File: src/rtl/mc_resp_model_fifo.sv
// Synchronous in-order request FIFO with occupancy count, full and empty.
module mc_rq_fifo #(
  parameter int W     = 8,
  parameter int DEPTH = 8
) (
  input  logic                     clk,
  input  logic                     rst_n,
  input  logic                     push_i,
  input  logic                     pop_i,
  input  logic [W-1:0]             wdata_i,
  output logic [W-1:0]             rdata_o,
  output logic [$clog2(DEPTH):0]   count_o,
  output logic                     full_o,
  output logic                     empty_o
);
  localparam int AW = $clog2(DEPTH);

  logic [W-1:0]  mem_q [DEPTH];
  logic [AW-1:0] wr_ptr_q, rd_ptr_q;
  logic [AW:0]   count_q;
  logic          push_ok, pop_ok;

  assign full_o  = (count_q == (AW+1)'(DEPTH));
  assign empty_o = (count_q == '0);
  assign count_o = count_q;
  assign rdata_o = mem_q[rd_ptr_q];
  assign push_ok = push_i && !full_o;
  assign pop_ok  = pop_i && !empty_o;

  always_ff @(posedge clk or negedge rst_n) begin
    if (!rst_n) begin
      wr_ptr_q <= '0;
      rd_ptr_q <= '0;
      count_q  <= '0;
    end else begin
      if (push_ok) wr_ptr_q <= wr_ptr_q + 1'b1;
      if (pop_ok)  rd_ptr_q <= rd_ptr_q + 1'b1;
      count_q <= count_q + (AW+1)'(push_ok) - (AW+1)'(pop_ok);
    end
  end

  // Storage needs no reset: pointers alone define validity.
  always_ff @(posedge clk) begin
    if (push_ok) mem_q[wr_ptr_q] <= wdata_i;
  end

endmodule

File: config.mk
export PLATFORM = ihp-sg13g2
export DESIGN_NAME = mc_rq_fifo
export DESIGN_NICKNAME = d
export VERILOG_FILES = /design/src/rtl/mc_resp_model_fifo.sv
export SDC_FILE = /design/constraint.sdc
export NUM_CORES = 1
export LEC_CHECK = 0
export ABC_CLOCK_PERIOD_IN_PS = 1500
export BUFFER_PORTS_ARGS = -buffer_cell sg13g2_buf_2
export CAP_MARGIN = 25
export CORE_ASPECT_RATIO = 0.5
export CORE_MARGIN = 18
export CORE_UTILIZATION = 60
export CTS_BUF_LIST = sg13g2_buf_8
export DETAILED_ROUTE_END_ITERATION = 10
export PLACE_DENSITY = 0.83
export SLEW_MARGIN = 0
export SYNTH_ARGS = -nofsm -noshare
export SYNTH_HDL_FRONTEND = slang
export SYNTH_SLANG_ARGS = --single-unit
File: constraint.sdc
create_clock -name clk -period 1.5 [get_ports clk]
set_input_delay 0.45 -clock clk [delete_from_list [all_inputs] [get_ports clk]]
set_output_delay 0.45 -clock clk [all_outputs]
set_load 0.02 [all_outputs]
Word level (Yosys, flattened, before mapping)
Memories as Yosys holds them, arrays and structs flattened.
Index checks and enable logic that the tools add are counted.
- memories kept: 1
- input port bits: 12
- word-level logic and storage cells: 16
- memory bits (read-only): 0
- bits in writable memories: 64
- bits in registers: 10
- latch bits: 0
- memory list (memory ; words ; width ; rd ports ; clocked after Yosys merged registers in ; wr ports ; RTL line ; text):
    mem_q ; 8 ; 8 ; 1 ; 0 ; 1 ; 18 ; logic [W-1:0] mem_q [DEPTH];
- reductions and logical operators: 5
- shifts and indexed selects: 0
- eq/ne operators: 1
- div/mod/pow operators: 0
- muxes and demuxes: 2
- order comparisons: 0
- $add $sub $neg: 4
- bitwise logic cells: 0
- multiply operators: 0
- operator list (kind ; number):
    $add A3 B1 Y3 const B ; 2
    $add A4 B1 Y4 ; 1
    $eq A4 B4 Y1 const B ; 1
    $logic_not A4 Y1 ; 1
    $sub A4 B1 Y4 ; 1
    $logic_and A1 B1 Y1 ; 2
    $logic_not A1 Y1 ; 2
    $mux W1 ; 2

Depth between registers and ports, before layout
Gate-level depths: netlist of the first run.
- depth in word-level cells: 5
- gate-level depth with buffers: 5

Worst setup path after synthesis of the first run
Ideal clock, no wire load.
- kind: register to output
- start: reg rd_ptr_q[1]
- end: out rdata_o[0]
- required time: 1.050 ns
- slack: 0.228 ns
- buffers on the path: 2
- stages on the path, launching flop included: 5
- data arrival time: 0.822 ns
- path through: dfrbpq_1 > buf_4 > buf_8 > mux4_1 > mux2_1
- word-level cells in the longest chain between the ends: 1
- RTL lines (item ; RTL line ; text):
    from (decl) ; 19 ; logic [AW-1:0] wr_ptr_q, rd_ptr_q;
    from (signal assigned) ; 37 ; if (pop_ok) rd_ptr_q <= rd_ptr_q + 1'b1;
    $mem_v2 Z8 W8 ; - ;
    to (decl) ; 11 ; output logic [W-1:0] rdata_o,
Every way passes these cells.

Final worst setup path of the first run
- start: reg rd_ptr_q[1]
- end: out rdata_o[3]
The elaborated chain is that of the path after synthesis.

==> results of run 1 <==
-- Yosys cell counts, types with 4 or more instances --
cell / count / area, um^2
sg13g2_buf_4: 8 / 116
sg13g2_nor2_1: 8 / 58.1
sg13g2_xnor2_1: 7 / 102
sg13g2_mux4_1: 16 / 610
sg13g2_dfrbpq_1: 74 / 3630
sg13g2_inv_1: 7 / 38.1
sg13g2_nand4_1: 4 / 43.5
sg13g2_o21ai_1: 4 / 36.3
sg13g2_mux2_1: 73 / 1320
-- per-layer routing --
layer   part of all wire (%)  up-vias  global-route usage [%]
Metal5                     0        -                       0
Metal4                   1.2        0                       0
Metal3                    45       37                    11.7
Metal2                    54      980                    18.4
Metal1                     -     1088                       -
-- path summary, 6_finish.rpt --
path                             startpoint           to
worst max-delay path            rd_ptr_q[1]   rdata_o[3]
worst min-delay path            rd_ptr_q[0]  rd_ptr_q[0]
worst max register to register  wr_ptr_q[2]  mem_q[6][1]
worst min register to register  rd_ptr_q[0]  rd_ptr_q[0]
max in group asynchronous             rst_n  rd_ptr_q[2]
min in group asynchronous             rst_n  wr_ptr_q[2]
-- flip-flops by register name (all words and copies together) (netlist names) --
register,flops
mem_q,64
count_o,4
rd_ptr_q,3
wr_ptr_q,3
-- worst max-delay path, stage by stage, from the launching register on --
cell,delay [ns]
sg13g2_dfrbpq_2,0.23
sg13g2_buf_8,0.13
sg13g2_mux4_1,0.24
sg13g2_mux2_1,0.12
sg13g2_buf_2,0.10
-- power groups by stage --
stage	sequential (W)	clock (W)	combinational [W]
2_1_floorplan	0.00434	0	0.00198
3_3_place_gp	0.00442	0	0.00244
3_5_place_dp	0.00448	0	0.00252
4_1_cts	0.00448	0.00137	0.00259
5_1_grt	0.00455	0.00145	0.00277
6_report	0.00448	0.00135	0.00259
-- layout make-up --
cell class | count | area (um^2) | share of cell area, %
clock inverter | 6 | 32.7 | 0.437
inverter | 7 | 38.1 | 0.510
timing repair buffer | 44 | 454 | 6.07
multi-input combinational | 137 | 2450 | 32.8
tie | 64 | 464 | 6.22
clock buffer | 17 | 401 | 5.37
sequential | 74 | 3630 | 48.6
-- cell families after synthesis --
family          after synthesis  synth area share [%]
flops                        74                  57.3
compound gates                9                  1.40
simple gates                 31                  4.79
buf+inv                      21                  3.99
other cells                   1                 0.115
mux                          89                  30.6
xor+xnor                      8                  1.84
-- metrics by stage --
stage               power, W  instances
global route         0.00878        349
finish               0.00843        349
floorplan            0.00632        296
CTS                  0.00843        348
detailed placement   0.00700        325
global placement     0.00686        325
-- timing repair --
action	in CTS	in global routing
endpoints found under the hold margin	0	0
resized for setup	9	2
gates cloned	0	0
endpoints found under the setup margin	8	11
pin swaps	0	1
setup buffers	0	1
==> metrics.md, run 1 <==
| Metric | Value |
|---|---|
| Status | `finished, violations left` |
| Failing checks | `fanout limit` |
| Switching Share | `23.4%` |
| DR WL Metal4 | `125 um` |
| Max-cap violations | `0` |
| Max-slew violation total from the final report | `0` |
| Root Buffer Master | `sg13g2_buf_8` |
| Avg Synthesized Cell Area | `27.2 um^2` |
| Clock share of power | `16.1%` |
| Worst clock skew | `0.00218 ns` |
| Static leakage | `208 nW` |
| Net switching power | `0.00197 W` |
| Number of global-route vias before repair | `2,249` |
| Final cycle utilization of the critical path | `98.6%` |
| Largest net degree at the start of global routing | `17` |
| Worst setup path class | `register to output port` |
| Final Critical Period | `1.48 ns` |
| Fraction of final layout cells sized beyond drive strength 1 | `17.2%` |
| Hold WS | `0.310 ns` |
| Worst relative slew slack | `71.1%` |
| Category of the worst setup path launch point | `register` |
| Initial cell density of the core | `64.1%` |
| Data arrival time of the critical path | `1.03 ns` |
| Count of synthesis-stage warnings from yosys | `1` |
| Wire length of the first global-routing pass | `15.9 mm` |
| Average routed wire per standard cell | `29.5 um` |
| Max-fanout violation count | `1` |
| Routed Wire Length | `10.3 mm` |
| Dpl ws | `0.0421 ns` |
| I/O pin cnt | `26` |
| Mapped Cells | `233` |
| Row cnt | `18` |
| Post-detailed-route DRC marker count | `0` |
| Clock edge transition at the registers on the reported setup and hold paths | `0.03 ns` |
| Length of the first detailed-routing pass in iterations | `4` |
| Fraction of power consumed by sequential logic | `53.2%` |
| Number of antenna violations at the first check in global routing | `0` |
| Area growth from synthesis to final layout | `18.1%` |
| Final setup violation count | `0` |
| Ant diodes | `0` |
| Final cell utilization of the core | `75.8%` |
| Post-route cell area | `7470 um^2` |
| Classification of the worst-slack hold path | `register to register` |
| Worst Hold Path Cells | `1` |
| Setup_tns | `0 ns` |
| Clock buffer count from CTS | `17` |
| Worst-case vdd ir drop | `13.3 mV` |
| Overall overflow remaining after global route | `0` |
| TritonCTS clock tree | `done` |
| Worst Path Required | `1.05 ns` |
| Routed Metal2 length | `5.58 mm` |
| Count of H-tree levels built during CTS | `4` |
| Post-layout nets | `357` |
| Count of buffers inserted at the top-level ports | `25` |
| Smallest setup slack after layout | `0.0211 ns` |
| Die width | `181 um` |
| Routed wire length on Metal3 | `4.58 mm` |
| Post-synth design cell area | `6330 um^2` |
| Fraction of power consumed by combinational cells | `30.7%` |
| Setup slack, reg-to-reg | `0.08 ns` |
| Unrepaired setup endpoints after global routing | `yes` |
| Register area share after synthesis | `57.3%` |
| Die Outline Area | `19,700 um^2` |
| Die boundary height | `109 um` |
| Worst skew pair latency | `0.22 ns` |
| Count of cell types in the netlist | `28` |
| Number of tap cells added at floorplan | `0` |
| Internal Dissipation | `0.00646 W` |
| Std-Cell Core Area | `9860 um^2` |
| Half-perimeter wire length after placement | `7.22 mm` |
| Number of DRC violations after detailed-routing iteration 0 | `109` |
| Main flop type after synthesis | `sg13g2_dfrbpq_1` |
| CP max FO | `8` |
| Number of hold buffers added after cts | `0` |
| Area after DPL | `6970 um^2` |
| DR vias/cell | `6.03` |
| Commonest cells after routing, fill and taps aside | `sg13g2_mux2_1, sg13g2_dfrbpq_1, sg13g2_tiehi, sg13g2_buf_2, sg13g2_buf_8` |
| Maximum clock frequency | `676 MHz` |
| Final hold violations | `0` |
| GRT Util Overall | `7.33%` |
| Worst Setup End Kind | `output port` |
| Actual transition at the worst max-transition pin | `0.725 ns` |
| Number of nets with antenna violations after detailed routing | `0` |
| Number of fill cells | `368` |
| Final GP Congestion | `0.514` |
| Synthesized flop and latch total | `74` |
| Length in cells of the worst reg-to-reg path | `4` |
| Pwr Density | `1130 nW/um^2` |
| Total vias in the final route | `2,105` |
| Longest Clk Path Bufs | `2` |
| Clock net sink count | `74` |
| Most common cell after layout, fill and taps aside | `sg13g2_mux2_1` |
No activity file was read; power rests on OpenSTA's default activity.
==> run 2: changes to the inputs <==
- PLACE_DENSITY: 0.83 -> not set
- PLACE_DENSITY_LB_ADDON: not set -> 0.08
==> metrics.md, run 2 (synthesis gave the netlist of run 1 again) <==
| Metric | Value |
|---|---|
| Worst-case vdd ir drop | `6.52 mV (-51%)` |
| Average routed wire per standard cell | `28.1 um (-4.5%)` |
| Fraction of final layout cells sized beyond drive strength 1 | `16.9% (-0.33 points)` |
| Final Critical Period | `1.48 ns (+0.000308 ns)` |
| Setup_tns | `0 ns (unchanged)` |
| Worst relative slew slack | `87.1% (+16 points)` |
| Maximum clock frequency | `676 MHz (about the same)` |
| Length of the first detailed-routing pass in iterations | `4 (unchanged)` |
| Number of fill cells | `377 (+2.4%)` |
| Number of antenna violations at the first check in global routing | `0 (unchanged)` |
| Final setup violation count | `0 (unchanged)` |
| Reg2reg start | `count_o[2]` |
| GRT Util Overall | `7.10% (-0.22 points)` |
| Number of DRC violations after detailed-routing iteration 0 | `113 (+3.7%)` |
| Pwr Density | `1130 nW/um^2 (-0.10%)` |
| Count of H-tree levels built during CTS | `4 (unchanged)` |
| Std-Cell Core Area | `9860 um^2 (unchanged)` |
| Commonest cells after routing, fill and taps aside | `sg13g2_mux2_1, sg13g2_dfrbpq_1, sg13g2_tiehi, sg13g2_buf_2, sg13g2_buf_8` |
| Root Buffer Master | `sg13g2_buf_8` |
| Post-detailed-route DRC marker count | `0 (unchanged)` |
| I/O pin cnt | `26 (unchanged)` |
| Worst setup path class | `register to output port` |
| Cell breakdown of the critical path | `buf_16 > mux4_1 > mux2_1 > buf_8` |
| Crit path largest cell delay | `0.24 ns (about the same)` |
| Critical path startpoint | `rd_ptr_q[1]` |
| Unrepaired setup endpoints after global routing | `yes` |
| Static leakage | `205 nW (-1.6%)` |
| Wire length of the first global-routing pass | `15.5 mm (-2.9%)` |
| Half-perimeter wire length after placement | `7.27 mm (+0.75%)` |
| Number of tap cells added at floorplan | `0 (unchanged)` |
| Final hold violations | `0 (unchanged)` |
| Final GP Congestion | `0.485 (-5.8%)` |
| TritonCTS clock tree | `done` |
| Die width | `181 um (unchanged)` |
| Clock net sink count | `74 (unchanged)` |
| Worst skew pair latency | `0.22 ns (about the same)` |
| Ant diodes | `0 (unchanged)` |
| Area growth from synthesis to final layout | `18.8%` |
| Row cnt | `18 (unchanged)` |
| Area after DPL | `7000 um^2 (+0.47%)` |
| Die boundary height | `109 um (unchanged)` |
| Worst Path Required | `1.05 ns (about the same)` |
| Worst Setup End Kind | `output port` |
| Total vias in the final route | `2,029 (-3.6%)` |
| Die Outline Area | `19,700 um^2 (unchanged)` |
| Routed Wire Length | `9.85 mm (-4.2%)` |
| Dpl ws | `0.118 ns (+0.0756 ns)` |
| DR vias/cell | `5.80 (-3.9%)` |
| CP max FO | `7 (-1)` |
| Smallest setup slack after layout | `0.0208 ns (-0.000308 ns)` |
| Failing checks | `fanout limit` |
| Number of global-route vias before repair | `2,243 (-0.27%)` |
| Overall overflow remaining after global route | `0 (unchanged)` |
| Worst clock skew | `0.00301 ns (+0.000833 ns)` |
| Data arrival time of the critical path | `1.03 ns (about the same)` |
| Largest register FFs | `64 (unchanged)` |
| Storage element area | `3630 um^2 (about the same)` |
| Status | `finished, violations left` |
| Max-cap violations | `0 (unchanged)` |
| Max-slew violation total from the final report | `0 (unchanged)` |
| Number of nets with antenna violations after detailed routing | `0 (unchanged)` |
| Hold path startpoint | `rd_ptr_q[0]` |
| Max-fanout violation count | `1 (unchanged)` |
| Classification of the worst-slack hold path | `register to register` |
| Post-layout nets | `358 (+0.28%)` |
| Register name with the most flops | `mem_q` |
| Final cycle utilization of the critical path | `98.6% (about the same)` |
| Count of buffers inserted at the top-level ports | `25 (unchanged)` |
| Largest net degree at the start of global routing | `17 (unchanged)` |
| Category of the worst setup path launch point | `register` |
| Overall power of the completed layout | `0.00847 W (+0.53%)` |
| Clock edge transition at the registers on the reported setup and hold paths | `0.03 ns (about the same)` |
| Clock buffer count from CTS | `17 (unchanged)` |
| Actual transition at the worst max-transition pin | `0.324 ns (-0.401 ns)` |
| Initial cell density of the core | `64.1% (unchanged)` |
| Master of the slowest instance on the critical path | `sg13g2_dfrbpq_2` |
| Area occupied by multi-input gates | `2440 um^2 (-0.44%)` |
| Non-filler instance count after layout | `350 (+0.29%)` |
| Longest Clk Path Bufs | `2 (unchanged)` |
| Post-route cell area | `7520 um^2 (+0.63%)` |
| Number of cells after detailed placement | `325 (unchanged)` |
## run 2: worst paths after layout
| path | end | slack, ns | depth (start not counted) |
|---|---|---|---|
| min in group asynchronous | count_o[3] | 0.41 | 1 |
| worst min register to register | rd_ptr_q[0] | 0.30 | 1 |
| worst max-delay path | rdata_o[0] | 0.02 | 4 |
| worst min-delay path | rd_ptr_q[0] | 0.30 | 1 |
| max in group asynchronous | rd_ptr_q[0] | 0.80 | 2 |
| worst max register to register | mem_q[2][7] | 0.22 | 5 |
## run 2: final cells by class
cell class                 instances  area share (%)
sequential                        74            48.2
multi-input combinational        137            32.5
timing repair buffer              45            6.83
tie                               64            6.18
clock buffer                      17            5.33
inverter                           7           0.507
clock inverter                     6           0.434
## run 2: through the flow
step           util, %  hold slack, ns
6_report          76.2           0.297
5_1_grt           76.2           0.324
4_1_cts           76.0           0.298
3_5_place_dp      71.0           0.290
3_3_place_gp      71.0           0.290
2_1_floorplan        -           0.298
## run 2: power breakdown
group	internal, W	switching (W)
clock	0.000835	0.000511
combinational	0.00167	0.000985
sequential	0.00404	0.000434
## run 2: critical path, delay by kind of cell (launching register included)
family / cells / cell delay, ns
buf+inv: 2 / 0.20
flops: 1 / 0.24
mux: 2 / 0.37
## run 2: timing repair
item	4_1_cts	5_1_grt
endpoints found under the setup margin	8	8
setup buffers	1	1
resized for setup	6	2
hold buffers	0	0
## run 2: layer usage
metal	track usage, %	wire length (um)	part of all wire, %
Metal5	0	0	0
Metal4	0.182	135	1.4
Metal3	12.0	4550	46
Metal2	16.8	5170	52
==> run 3: changes to the inputs <==
- RECOVER_POWER: not set -> 100
==> metrics.md, run 3 (synthesis gave the netlist of run 1 again) <==
| Metric | Value |
|---|---|
| Final Critical Period | `1.48 ns (+0.0000459 ns)` |
| Reg2reg start | `count_o[2]` |
| Worst Path Required | `1.05 ns (about the same)` |
| Max-slew violation total from the final report | `0 (unchanged)` |
| Number of cells after detailed placement | `325 (unchanged)` |
| Length in cells of the worst reg-to-reg path | `6 (+1)` |
| Max-cap violations | `0 (unchanged)` |
| Commonest cells after routing, fill and taps aside | `sg13g2_mux2_1, sg13g2_dfrbpq_1, sg13g2_tiehi, sg13g2_buf_8, sg13g2_buf_2` |
| Worst relative slew slack | `86.7% (-0.42 points)` |
| Failing checks | `fanout limit` |
| Data arrival time of the critical path | `1.03 ns (about the same)` |
| Ant diodes | `0 (unchanged)` |
| Setup slack, reg-to-reg | `0.09 ns (-0.13 ns)` |
| Worst setup path class | `register to output port` |
| Number of hold buffers added after cts | `0 (unchanged)` |
| Worst Hold Path Cells | `1 (unchanged)` |
| Root Buffer Master | `sg13g2_buf_8` |
| Kind of cell adding the most delay to the critical path | `multiplexers` |
| Dpl ws | `0.118 ns (unchanged)` |
| Setup crit end | `rdata_o[0]` |
| Critical path startpoint | `rd_ptr_q[1]` |
| Die boundary height | `109 um (unchanged)` |
| Count of buffers inserted at the top-level ports | `25 (unchanged)` |
| Hold path startpoint | `rd_ptr_q[0]` |
| Post-detailed-route DRC marker count | `0 (unchanged)` |
| CP max FO | `7 (unchanged)` |
| DR vias/cell | `5.83 (+0.59%)` |
| Final hold violations | `0 (unchanged)` |
| Classification of the worst-slack hold path | `register to register` |
| Capture point of the worst reg-to-reg path | `mem_q[4][7]` |
| Length of the first detailed-routing pass in iterations | `6 (+2)` |
| Pwr Density | `1130 nW/um^2 (+0.22%)` |
| Crit path largest cell delay | `0.24 ns (about the same)` |
| Maximum clock frequency | `676 MHz (about the same)` |
| Overall overflow remaining after global route | `0 (unchanged)` |
| Average routed wire per standard cell | `28.2 um (about the same)` |
| Worst-case vdd ir drop | `6.52 mV (about the same)` |
| Number of tap cells added at floorplan | `0 (unchanged)` |
| Smallest setup slack after layout | `0.0208 ns (-0.0000459 ns)` |
| Number of global-route vias before repair | `2,243 (unchanged)` |
| Cell breakdown of the critical path | `buf_16 > mux4_1 > mux2_1 > buf_8` |
| Final setup violation count | `0 (unchanged)` |
| TritonCTS clock tree | `done` |
| Max-fanout violation count | `1 (unchanged)` |
| Fraction of final layout cells sized beyond drive strength 1 | `13.4% (-3.4 points)` |
| Final GP Congestion | `0.485 (unchanged)` |
| Clock edge transition at the registers on the reported setup and hold paths | `0.03 ns (about the same)` |
| Routed wire length on Metal3 | `4.57 mm (+0.42%)` |
| Clock buffer count from CTS | `17 (unchanged)` |
| Initial cell density of the core | `64.1% (unchanged)` |
| Worst Path Buf+Inv | `2 (unchanged)` |
| Worst Setup End Kind | `output port` |
| Unrepaired setup endpoints after global routing | `yes` |
| Master of the slowest instance on the critical path | `sg13g2_dfrbpq_2` |
| Routed Wire Length | `9.86 mm (about the same)` |
| Register name with the most flops | `mem_q` |
| Non-filler instance count after layout | `350 (unchanged)` |
| Final cycle utilization of the critical path | `98.6% (about the same)` |
| Count of H-tree levels built during CTS | `4 (unchanged)` |
| Total vias in the final route | `2,041 (+0.59%)` |
| Die width | `181 um (unchanged)` |
| Category of the worst setup path launch point | `register` |
| Number of DRC violations after detailed-routing iteration 0 | `118 (+4.4%)` |
| Worst path depth | `4 (unchanged)` |
| Largest register FFs | `64 (unchanged)` |
| Number of antenna violations at the first check in global routing | `0 (unchanged)` |
| Area growth from synthesis to final layout | `18.2%` |
| Status | `finished, violations left` |
| GRT Util Overall | `7.10% (unchanged)` |
| Worst skew pair latency | `0.22 ns (about the same)` |
| Row cnt | `18 (unchanged)` |
| I/O pin cnt | `26 (unchanged)` |
| DR WL Metal4 | `133 um (-1.5%)` |
| Half-perimeter wire length after placement | `7.27 mm (unchanged)` |
| Static leakage | `206 nW (+0.55%)` |
| Number of nets with antenna violations after detailed routing | `0 (unchanged)` |
| Clock net sink count | `74 (unchanged)` |
| Largest net degree at the start of global routing | `17 (unchanged)` |
| Std-Cell Core Area | `9860 um^2 (unchanged)` |
| Actual transition at the worst max-transition pin | `0.335 ns (+0.0105 ns)` |
| Die Outline Area | `19,700 um^2 (unchanged)` |
| Post-layout nets | `358 (unchanged)` |
| Final cell utilization of the core | `75.8% (-0.40 points)` |
| Longest Clk Path Bufs | `2 (unchanged)` |
| Routed Metal2 length | `5.16 mm (-0.23%)` |
| Wire length of the first global-routing pass | `15.5 mm (unchanged)` |
| Worst clock skew | `0.00311 ns (+0.0000960 ns)` |
## run 3: what timing repair did
| item | CTS | global route |
|---|---|---|
| cloned | 0 | 0 |
| endpoints found under the setup margin | 8 | 8 |
| resized for setup | 6 | 2 |
| endpoints found under the hold margin | 0 | 0 |
| setup buffers | 1 | 1 |
## run 3: worst min path at each step
stage	endpoint	slack, ns
after floorplan	mem_q[2][0]	0.30
after global placement	rd_ptr_q[0]	0.29
after detailed placement	rd_ptr_q[0]	0.29
after CTS	rd_ptr_q[0]	0.30
after global routing	mem_q[0][3]	0.32
final	rd_ptr_q[0]	0.30
## run 3: where the power goes
group          total (W)  internal (W)  switching, W
sequential       0.00447       0.00404      0.000429
combinational    0.00263       0.00165      0.000984
clock            0.00135      0.000835      0.000512
## run 3: through the flow
stage,setup TNS [ns],hold WS (ns),total power [W],instance area [um^2]
4_1_cts,-0.000343,0.298,0.00848,7500
3_3_place_gp,0,0.290,0.00692,7000
3_5_place_dp,0,0.290,0.00704,7000
2_1_floorplan,0,0.298,0.00632,6780
6_report,0,0.297,0.00845,7480
5_1_grt,-0.219,0.324,0.00883,7480
## run 3: final cells by class
class	instances	area, um^2
Multi-Input combinational cell	137	2430
Sequential cell	74	3630
Inverter	7	38.1
Fill cell	381	2380
Clock buffer	17	401
Timing Repair Buffer	45	484
Clock inverter	6	32.7
Tie cell	64	464
## run 3: layer usage
layer / vias up / track usage, % / part of all wire, %
Metal1: 1092 / - / -
Metal5: - / 0 / 0
Metal4: 0 / 0.182 / 1.3
Metal3: 27 / 12.0 / 46
Metal2: 922 / 16.8 / 52
